`src/rtl/core_host_pkg.sv`:
```
`default_nettype none
// ============================================================================
// Module      : core_host_pkg
// Description : Shared types and constants for the core host sequencer.
// Revision    : 1.0 - initial release
// ============================================================================
package core_host_pkg;

    localparam int ADDR_W_DEF   = 8;
    localparam int DATA_W_DEF   = 8;
    localparam int DUMP_LEN_MAX = 1 << ADDR_W_DEF;

    typedef enum logic [2:0] {
        ST_IDLE  = 3'd0,
        ST_LOAD  = 3'd1,
        ST_RUN   = 3'd2,
        ST_DRAIN = 3'd3,
        ST_DUMP  = 3'd4
    } state_t;

endpackage
`default_nettype wire

```
`src/rtl/core_host_skid.sv`:
```
`default_nettype none
// ============================================================================
// Module      : core_host_skid
// Description : One-entry output register with valid/ready handshake. It
//               accepts a new word whenever it is empty or being drained.
// Revision    : 1.0 - initial release
// ============================================================================
module core_host_skid
    import core_host_pkg::*;
#(
    parameter int DATA_W = DATA_W_DEF
) (
    input  logic              clk,
    input  logic              rst,
    input  logic              en_i,
    input  logic              in_valid_i,
    input  logic [DATA_W-1:0] in_data_i,
    input  logic              in_last_i,
    output logic              adv_o,
    output logic              out_valid_o,
    input  logic              out_ready_i,
    output logic [DATA_W-1:0] out_data_o,
    output logic              out_last_o
);

    logic              valid_q, valid_d;
    logic [DATA_W-1:0] data_q,  data_d;
    logic              last_q,  last_d;

    // The register may take a new word when empty or when its word leaves now.
    assign adv_o = ~valid_q | out_ready_i;

    // Load the incoming word on an advance; otherwise hold contents stable.
    always_comb begin
        valid_d = valid_q;
        data_d  = data_q;
        last_d  = last_q;
        if (en_i && adv_o) begin
            valid_d = in_valid_i;
            data_d  = in_data_i;
            last_d  = in_valid_i & in_last_i;
        end
    end

    // Output register state.
    always_ff @(posedge clk) begin
        if (rst) begin
            valid_q <= 1'b0;
            data_q  <= '0;
            last_q  <= 1'b0;
        end else begin
            valid_q <= valid_d;
            data_q  <= data_d;
            last_q  <= last_d;
        end
    end

    assign out_valid_o = valid_q;
    assign out_data_o  = data_q;
    assign out_last_o  = last_q;

endmodule
`default_nettype wire

```
`src/rtl/core_host_seq.sv`:
```
`default_nettype none
// ============================================================================
// Module      : core_host_seq
// Description : Host-side initiator for the core start/done handshake.
//               Preloads data memory from a byte stream, runs the core until
//               done or timeout, then streams a window of memory back out.
// Revision    : 1.0 - initial release
// ============================================================================
module core_host_seq
    import core_host_pkg::*;
#(
    parameter int ADDR_W    = ADDR_W_DEF,
    parameter int DATA_W    = DATA_W_DEF,
    parameter int LOAD_BASE = 0,
    parameter int DUMP_BASE = 0,
    parameter int DUMP_LEN  = 16,
    parameter int TIMEOUT   = 4096,
    parameter int CNT_W     = 16
) (
    input  logic              clk,
    input  logic              rst,
    input  logic              go,
    input  logic              in_valid,
    output logic              in_ready,
    input  logic [DATA_W-1:0] in_data,
    input  logic              in_last,
    output logic              start,
    input  logic              done,
    output logic              mem_sel,
    output logic              mem_we,
    output logic [ADDR_W-1:0] mem_addr,
    output logic [DATA_W-1:0] mem_wdata,
    input  logic [DATA_W-1:0] mem_rdata,
    output logic              out_valid,
    input  logic              out_ready,
    output logic [DATA_W-1:0] out_data,
    output logic              out_last,
    output logic [CNT_W-1:0]  cycles,
    output logic              timeout,
    output logic              fin
);

    localparam logic [ADDR_W-1:0] LOAD_BASE_C = ADDR_W'(LOAD_BASE);
    localparam logic [ADDR_W-1:0] DUMP_BASE_C = ADDR_W'(DUMP_BASE);
    localparam logic [ADDR_W:0]   LEN_C       = (ADDR_W+1)'(DUMP_LEN);
    localparam logic [ADDR_W:0]   LAST_IDX_C  = LEN_C - (ADDR_W+1)'(1);
    localparam logic [CNT_W-1:0]  TIMEOUT_C   = CNT_W'(TIMEOUT);

    state_t              state_q,   state_d;
    logic [ADDR_W-1:0]   ptr_q,     ptr_d;
    logic [CNT_W-1:0]    cnt_q,     cnt_d;
    logic [CNT_W-1:0]    cycles_q,  cycles_d;
    logic                timeout_q, timeout_d;
    logic                fin_q,     fin_d;
    logic [ADDR_W:0]     fcnt_q,    fcnt_d;   // words whose read has been issued
    logic [ADDR_W:0]     lcnt_q,    lcnt_d;   // words loaded into the output register
    logic                rdv_q,     rdv_d;    // mem_rdata holds a requested word

    logic w_xfer;
    logic w_dump;
    logic w_adv;
    logic w_issue;
    logic w_sk_last;
    logic w_out_done;

    assign w_xfer     = (state_q == ST_LOAD) & in_valid;
    assign w_dump     = (state_q == ST_DUMP);
    assign w_issue    = w_dump & w_adv & (fcnt_q != LEN_C);
    assign w_sk_last  = (lcnt_q == LAST_IDX_C);
    assign w_out_done = out_valid & out_ready & out_last;

    core_host_skid #(
        .DATA_W (DATA_W)
    ) u_skid (
        .clk         (clk),
        .rst         (rst),
        .en_i        (w_dump),
        .in_valid_i  (rdv_q),
        .in_data_i   (mem_rdata),
        .in_last_i   (w_sk_last),
        .adv_o       (w_adv),
        .out_valid_o (out_valid),
        .out_ready_i (out_ready),
        .out_data_o  (out_data),
        .out_last_o  (out_last)
    );

    // Next-state and datapath updates for the session sequencer.
    always_comb begin
        state_d   = state_q;
        ptr_d     = ptr_q;
        cnt_d     = cnt_q;
        cycles_d  = cycles_q;
        timeout_d = timeout_q;
        fin_d     = 1'b0;
        fcnt_d    = fcnt_q;
        lcnt_d    = lcnt_q;
        rdv_d     = rdv_q;
        case (state_q)
            ST_IDLE: begin
                if (go) begin
                    ptr_d     = LOAD_BASE_C;
                    timeout_d = 1'b0;
                    cycles_d  = '0;
                    state_d   = ST_LOAD;
                end
            end
            ST_LOAD: begin
                if (w_xfer) begin
                    ptr_d = ptr_q + ADDR_W'(1);
                    if (in_last) begin
                        cnt_d   = CNT_W'(1);
                        state_d = ST_RUN;
                    end
                end
            end
            ST_RUN: begin
                if (done) begin
                    cycles_d = cnt_q;
                    state_d  = ST_DRAIN;
                end else if (cnt_q == TIMEOUT_C) begin
                    timeout_d = 1'b1;
                    cycles_d  = TIMEOUT_C;
                    state_d   = ST_DRAIN;
                end else begin
                    cnt_d = cnt_q + CNT_W'(1);
                end
            end
            ST_DRAIN: begin
                ptr_d   = DUMP_BASE_C;
                fcnt_d  = '0;
                lcnt_d  = '0;
                rdv_d   = 1'b0;
                state_d = ST_DUMP;
            end
            ST_DUMP: begin
                if (w_adv) begin
                    rdv_d = w_issue;
                    if (rdv_q) begin
                        lcnt_d = lcnt_q + (ADDR_W+1)'(1);
                    end
                end
                if (w_issue) begin
                    ptr_d  = ptr_q + ADDR_W'(1);
                    fcnt_d = fcnt_q + (ADDR_W+1)'(1);
                end
                if (w_out_done) begin
                    fin_d   = 1'b1;
                    state_d = ST_IDLE;
                end
            end
            default: begin
                state_d = ST_IDLE;
            end
        endcase
    end

    // State and datapath registers.
    always_ff @(posedge clk) begin
        if (rst) begin
            state_q   <= ST_IDLE;
            ptr_q     <= LOAD_BASE_C;
            cnt_q     <= '0;
            cycles_q  <= '0;
            timeout_q <= 1'b0;
            fin_q     <= 1'b0;
            fcnt_q    <= '0;
            lcnt_q    <= '0;
            rdv_q     <= 1'b0;
        end else begin
            state_q   <= state_d;
            ptr_q     <= ptr_d;
            cnt_q     <= cnt_d;
            cycles_q  <= cycles_d;
            timeout_q <= timeout_d;
            fin_q     <= fin_d;
            fcnt_q    <= fcnt_d;
            lcnt_q    <= lcnt_d;
            rdv_q     <= rdv_d;
        end
    end

    // Start follows the state register so reset drops it on the next edge.
    assign start     = (state_q == ST_RUN);
    assign mem_sel   = ~start;
    assign in_ready  = (state_q == ST_LOAD);
    assign mem_we    = w_xfer;
    assign mem_wdata = in_data;
    // While the output register stalls, re-present the in-flight address so
    // the returned word is still on mem_rdata when the register frees up.
    assign mem_addr  = (w_dump && !w_adv) ? (ptr_q - ADDR_W'(1)) : ptr_q;
    assign cycles    = cycles_q;
    assign timeout   = timeout_q;
    assign fin       = fin_q;

endmodule
`default_nettype wire
```
`config.mk`:
```
export PLATFORM = asap7
export DESIGN_NAME = core_host_seq
export DESIGN_NICKNAME = d
export VERILOG_FILES = /design/src/rtl/core_host_pkg.sv /design/src/rtl/core_host_skid.sv /design/src/rtl/core_host_seq.sv
export SDC_FILE = /design/constraint.sdc
export NUM_CORES = 1
export LEC_CHECK = 0
export BUFFER_PORTS_ARGS = -buffer_cell BUFx2_ASAP7_75t_R
export CAP_MARGIN = 0
export CELL_PAD_IN_SITES_DETAIL_PLACEMENT = 0
export CELL_PAD_IN_SITES_GLOBAL_PLACEMENT = 1
export CORE_ASPECT_RATIO = 1.25
export CORE_MARGIN = 1
export CORE_UTILIZATION = 41
export CORNER = BC
export DETAILED_ROUTE_END_ITERATION = 12
export GPL_ROUTABILITY_DRIVEN = 0
export PLACE_DENSITY_LB_ADDON = 0.25
export SLEW_MARGIN = 10
export SYNTH_ARGS = -nofsm -noshare
export SYNTH_HDL_FRONTEND = slang
export SYNTH_SLANG_ARGS = --single-unit
```
`constraint.sdc`:
```
# times in ps, capacitances in fF
create_clock -name clk -period 205 [get_ports clk]
set_input_delay 41 -clock clk [delete_from_list [all_inputs] [get_ports clk]]
set_output_delay 41 -clock clk [all_outputs]
set_load 10 [all_outputs]
```
==> metrics.cfg, run 1 <==
[cts]
clock_tree.buffer_depth = 2
cts_buffers = 9
cts-htree-levels = 3
cts.sinks = 74
insertion_delay_ps = 47
cts_tree = built
root_buffer = BUFx4
cts.clk_slew.worst_paths_ps = 18
postCtsHoldBufs = 0

[timing]
slew_violations = 0
rsz0062_at_grt = true
fmax_mhz = 3850
fin_crit_sh_pct = 127
setup-violations-final = 12
finClkSkew_ps = 3.36
hold_viol_final = 0
finalCriticalPeriod_ps = 259
tightest_slew_ps = 58.9
setup_ws_ps = -54.4
setup_tns_ps = -418
slew_headroom_pct = 81.6
holdWs_ps = 8.37

[synth]
syn_area_per_cell_um2 = 0.126
synth_top_area_share_pct = 37.1
synth-async-reset-ratio_pct = 0
synth_fp_nets = 486
yosys-top-cells-area = DFFHQNx1, OR2x2, INVx1
synth-seq-area-share_pct = 37.1
synth-seq-cells = 74
syn_area_um2 = 58.2
ys_types = 38
yosys-top-cells-count = DFFHQNx1, INVx1, OR2x2
synthCells = 463
synth_top_cell_by_area = DFFHQNx1
synth_flop_cell = DFFHQNx1
synth.most_common_cell = DFFHQNx1
yosys_warnings = 1

[run]
maxCapViolations = 0

[drt]
vias_per_cell = 6.60
wirelength_um = 1190
drt_first_pass_iters = 3
antenna_left = 0
avgRoutedWirePerCell_um = 1.78
via_count = 4394
drc = 0
drtIter0Drc = 79

[die]
fp.dieArea_um2 = 194
die_x_um = 12.7
initial_core_util_pct = 41.5
pin_count = 71
row_count = 49
die_h_um = 15.3
core_um2 = 140

[layout]
fin_nets = 587
fillers = 728
final_core_util_pct = 52.9
diodes = 0
areaGrowthSynthToFinish_pct = 27.3
drive_gt1_share_pct = 46.1

[critical_path]
cpMaxStageDelayCell = DFFHQNx1
worstPathCellList = INVx2 -> AND3x4 -> AND5x2 -> BUFx3 -> AND2x4 -> XNOR2x2 -> BUFx6f
crit_path_start_kind = flip-flop
worstPathRequired_ps = 164
critPathCaptureType = output port
critPathMaxStageDelay_ps = 42
worstSetupPathType = flip-flop to output port
cp_max_fo = 4
critical_path_arrival_ps = 218

[min_path]
hold_path_class = input pin to flip-flop

[global_routing]
overflow = 0
grt_max_degree = 18
grt_pass1_wl_um = 1950
grtUsageTotal_pct = 7.69
grt_pass1_vias = 4284

[run_status]
outcome = finished, violations left
violations = setup timing

[placement]
dp_hpwl_um = 873
io_buffers = 54
preCtsSetupSlack_ps = -16.4

[power_and_ir_drop]
ir_drop_uv = 11600
p_leak_nw = 54.2
fin_total_pwr_mw = 1.67
power_density_nw_per_um2 = 22600

path summary, 6_finish.rpt:
check	from	end	slack [ps]	depth (start not counted)
setup / recovery	state_q[2]$_SDFFE_PP0P_	mem_addr[4]	-54	7
hold / removal	rst	fcnt_q[1]$_SDFFE_PP0P_	8	2
setup reg to reg	state_q[2]$_SDFFE_PP0P_	cycles[10]$_SDFFE_PP0P_	2	8
hold reg to reg	cnt_q[11]$_SDFFE_PP0P_	cycles[11]$_SDFFE_PP0P_	41	1
power breakdown:
group	switching, mW	internal, mW
sequential	0.00773	0.566
clock	0.202	0.314
combinational	0.313	0.269
registers in the layout, indices dropped and copies added (netlist names), 3 cells and up:
| signal | cells |
|---|---|
| cycles | 16 |
| u_skid.out_data_o | 8 |
| fcnt_q | 9 |
| state_q | 3 |
| ptr_q | 8 |
| lcnt_q | 9 |
| cnt_q | 16 |
per-stage QoR:
stage	instance area (um2)	std cells
detailed placement	67.8	636
finish	74.1	666
CTS	73.9	666
floorplan	58.7	463
global route	74.1	666
global placement	67.8	636
routing by layer:
metal | vias to the layer above | wire length, um | GRT usage [%]
M1 | 1782 | - | -
M6 | 0 | 0 | 0.0327
M3 | 168 | 641 | 17.3
M2 | 2375 | 436 | 15.1
M5 | 2 | 47 | 2.69
M4 | 67 | 61 | 1.95
M7 | - | 0 | 0
critical path, delay by kind of cell, from the launching register on:
family	cells	cell delay, ps
simple gates	3	60
buf+inv	3	43
flops	1	42
xor+xnor	1	25
final cells by class:
type	instances	area, um2	area share [%]
clock buffers	14	2.38	3.21
clock inverters	1	0.0729	0.0984
inverters	66	3.02	4.08
multi-input cells	288	32.0	43.2
flip-flops and latches	74	21.6	29.2
well taps	98	2.86	3.86
repair buffers	125	12.1	16.4
layout by cell type, fill, tap and decap left out, types with 4 or more instances in the layout:
cell,count
AOI211x1,6
BUFx2,43
OA21x2,6
OR3x1,21
AND2x2,15
OR2x2,35
OAI22x1,14
AO21x1,16
BUFx3,54
OR4x1,14
AOI21x1,4
AO21x2,4
BUFx6f,24
DFFHQNx1,73
AND2x4,5
OAI21x1,16
NAND2x1,16
AO32x1,4
AND4x1,6
AND3x1,27
INVx1,62
XNOR2x2,9
BUFx4,9
OA211x2,19
AND5x1,4
AND4x2,4
NOR2x1,15
timing repair:
action / CTS / global route
resized for setup: 69 / 11
setup endpoints to repair: 12 / 61
pin swaps: 12 / 10
setup buffers: 15 / 8
gates cloned: 0 / 1
kinds of logic after synthesis:
| kind of cell | count (synthesis) | share of synthesized area, % |
|---|---|---|
| buf+inv | 101 | 9.75 |
| flops | 74 | 37.1 |
| compound gates | 99 | 21.6 |
| simple gates | 179 | 28.8 |
| xor+xnor | 10 | 2.76 |
Note: power is estimated with default switching activity, not from simulation.
==> run 2, diff against run 1 <==
--- a/config.mk
+++ b/config.mk
@@ -15,7 +15,7 @@
 export CORNER = BC
 export DETAILED_ROUTE_END_ITERATION = 12
 export GPL_ROUTABILITY_DRIVEN = 0
-export PLACE_DENSITY_LB_ADDON = 0.25
+export PLACE_DENSITY = 0.81
 export SLEW_MARGIN = 10
 export SYNTH_ARGS = -nofsm -noshare
 export SYNTH_HDL_FRONTEND = slang
==> metrics.cfg, run 2 (synthesis results as in run 1) <==
[critical_path]
cp_top_family = simple AND/OR/NAND/NOR gates
critPathMaxStageDelay_ps = 42  ; about the same
cpMaxStageDelayCell = DFFHQNx1
path_buf_inv = 3  ; unchanged
critical_path_arrival_ps = 217  ; about the same
crit_path_start_kind = flip-flop
worstPathRequired_ps = 164  ; about the same
worstPathCellList = INVx2 -> AND3x4 -> AND5x2 -> BUFx3 -> AND2x4 -> XNOR2x2 -> BUFx6f
worstSetupPathType = flip-flop to output port
critPathCaptureType = output port
cp_max_fo = 4  ; unchanged

[cts]
cts_tree = built
postCtsHoldBufs = 0  ; unchanged
cts-htree-levels = 3  ; unchanged
insertion_delay_ps = 47  ; about the same
cts.clk_slew.worst_paths_ps = 17  ; about the same
clock_tree.buffer_depth = 2  ; unchanged
root_buffer = BUFx4
cts.sinks = 74  ; unchanged
cts_buffers = 9  ; unchanged

[placement]
io_buffers = 54  ; unchanged
dp_hpwl_um = 856  ; -1.9%
post_dp_cell_area_um2 = 68.1  ; +0.39%

[global_routing]
grt_max_degree = 16  ; -2
grt_pass1_vias = 4172  ; -2.6%
overflow = 0  ; unchanged
grt_use_m3_pct = 16.1  ; -1.2 points
grt_pass1_wl_um = 1850  ; -4.9%
grt.busiest_layer = M3
grtUsageTotal_pct = 7.18  ; -0.52 points
use_m4_pct = 2.01  ; +0.061 points
grt_util_m2_pct = 14.5  ; -0.65 points

[die]
die_h_um = 15.3  ; unchanged
row_count = 49  ; unchanged
initial_core_util_pct = 41.5  ; unchanged
fp.dieArea_um2 = 194  ; unchanged
die_x_um = 12.7  ; unchanged
core_um2 = 140  ; unchanged
pin_count = 71  ; unchanged

[timing]
setup-violations-final = 16  ; +4
finClkSkew_ps = 3.31  ; -0.0516 ps
fmax_mhz = 3870  ; +0.50%
slew_headroom_pct = 82.6  ; +1.1 points
fin_crit_sh_pct = 126  ; -0.63 points
setup_ws_ps = -53.1  ; +1.29 ps
finalCriticalPeriod_ps = 258  ; -1.29 ps
hold_viol_final = 0  ; unchanged
tightest_slew_ps = 55.6  ; -3.36 ps
slew_violations = 0  ; unchanged
rsz0062_at_grt = true

[layout]
layout_common_cells = DFFHQNx1, INVx1, BUFx3
final_core_util_pct = 51.4  ; -1.5 points
fin_nets = 584  ; -0.51%
fillers = 748  ; +2.7%
final_common_cell = DFFHQNx1
areaGrowthSynthToFinish_pct = 23.8
drive_gt1_share_pct = 45.6  ; -0.56 points
diodes = 0  ; unchanged
fin_area_um2 = 72.0  ; -2.8%

[power_and_ir_drop]
p_comb_share_pct = 37.0  ; +2.2 points
p_int_mw = 0.943  ; -18%
p_leak_nw = 51.1  ; -5.7%
ir_drop_uv = 7380  ; -36%
p_seq_share_pct = 40.3  ; +6.0 points
power_density_nw_per_um2 = 19800  ; -12%
swShare_pct = 33.8  ; +2.5 points
p_switching_mw = 0.482  ; -7.9%
clock_power_share_pct = 22.7  ; -8.2 points

[drt]
drc = 0  ; unchanged
drtIter0Drc = 91  ; +15%
antenna_left = 0  ; unchanged
drt_first_pass_iters = 3  ; unchanged
avgRoutedWirePerCell_um = 1.69  ; -5.0%
wirelength_um = 1120  ; -5.6%
via_count = 4274  ; -2.7%
vias_per_cell = 6.46  ; -2.1%

[run_status]
violations = setup timing
outcome = finished, violations left

[min_path]
hold_path_class = input pin to flip-flop

[run]
maxCapViolations = 0  ; unchanged

==> run 2: layout make-up <==
cell class / count / area [um2] / area share [%]
multi-input combinational: 288 / 31.9 / 44.3
sequential: 74 / 21.6 / 30.0
timing repair buffer: 122 / 11.3 / 15.7
inverter: 66 / 2.99 / 4.15
tap: 98 / 2.86 / 3.97
clock buffer: 14 / 1.37 / 1.90
==> run 2: through the flow <==
stage / hold WS (ps) / std cells / setup TNS [ps] / setup WS (ps) / power, mW
3_5_place_dp: 42.7 / 639 / -57.1 / -15.6 / 1.06
4_1_cts: 7.84 / 657 / -505 / -53.4 / 1.43
2_1_floorplan: 38.9 / 463 / -62.0 / -15.7 / 0.980
6_report: 9.59 / 662 / -453 / -53.1 / 1.42
3_3_place_gp: 41.7 / 639 / -51.9 / -14.7 / 1.05
5_1_grt: 6.75 / 662 / -569 / -58.3 / 1.46
==> run 2: power by group through the flow <==
stage | clock, mW | combinational (mW) | sequential (mW)
global placement | 0 | 0.458 | 0.594
global route | 0.343 | 0.547 | 0.575
floorplan | 0 | 0.384 | 0.595
finish | 0.323 | 0.527 | 0.575
detailed placement | 0 | 0.461 | 0.595
CTS | 0.329 | 0.525 | 0.575
==> run 2: final timing paths <==
| kind | slack (ps) | to | cells after the start | startpoint |
|---|---|---|---|---|
| worst max-delay path | -53 | mem_addr[4] | 7 | state_q[2]$_SDFFE_PP0P_ |
| worst min-delay path | 10 | fcnt_q[1]$_SDFFE_PP0P_ | 2 | rst |
| worst max register to register | -2 | fcnt_q[8]$_SDFFE_PP0P_ | 7 | state_q[0]$_SDFFE_PP0P_ |
| worst min register to register | 41 | cycles[11]$_SDFFE_PP0P_ | 1 | cnt_q[11]$_SDFFE_PP0P_ |
==> run 2: metal layers <==
metal  wire, um  up-vias
M7            0        -
M6            0        0
M5           35        4
M4           53       59
M3          613      138
M2          419     2298
M1            -     1775
==> run 2: what timing repair did <==
| item | in CTS | in global routing |
|---|---|---|
| cloned | 0 | 1 |
| setup buffers | 4 | 7 |
| endpoints found under the setup margin | 12 | 57 |
| pin swaps | 11 | 6 |
| gates resized for setup | 49 | 7 |
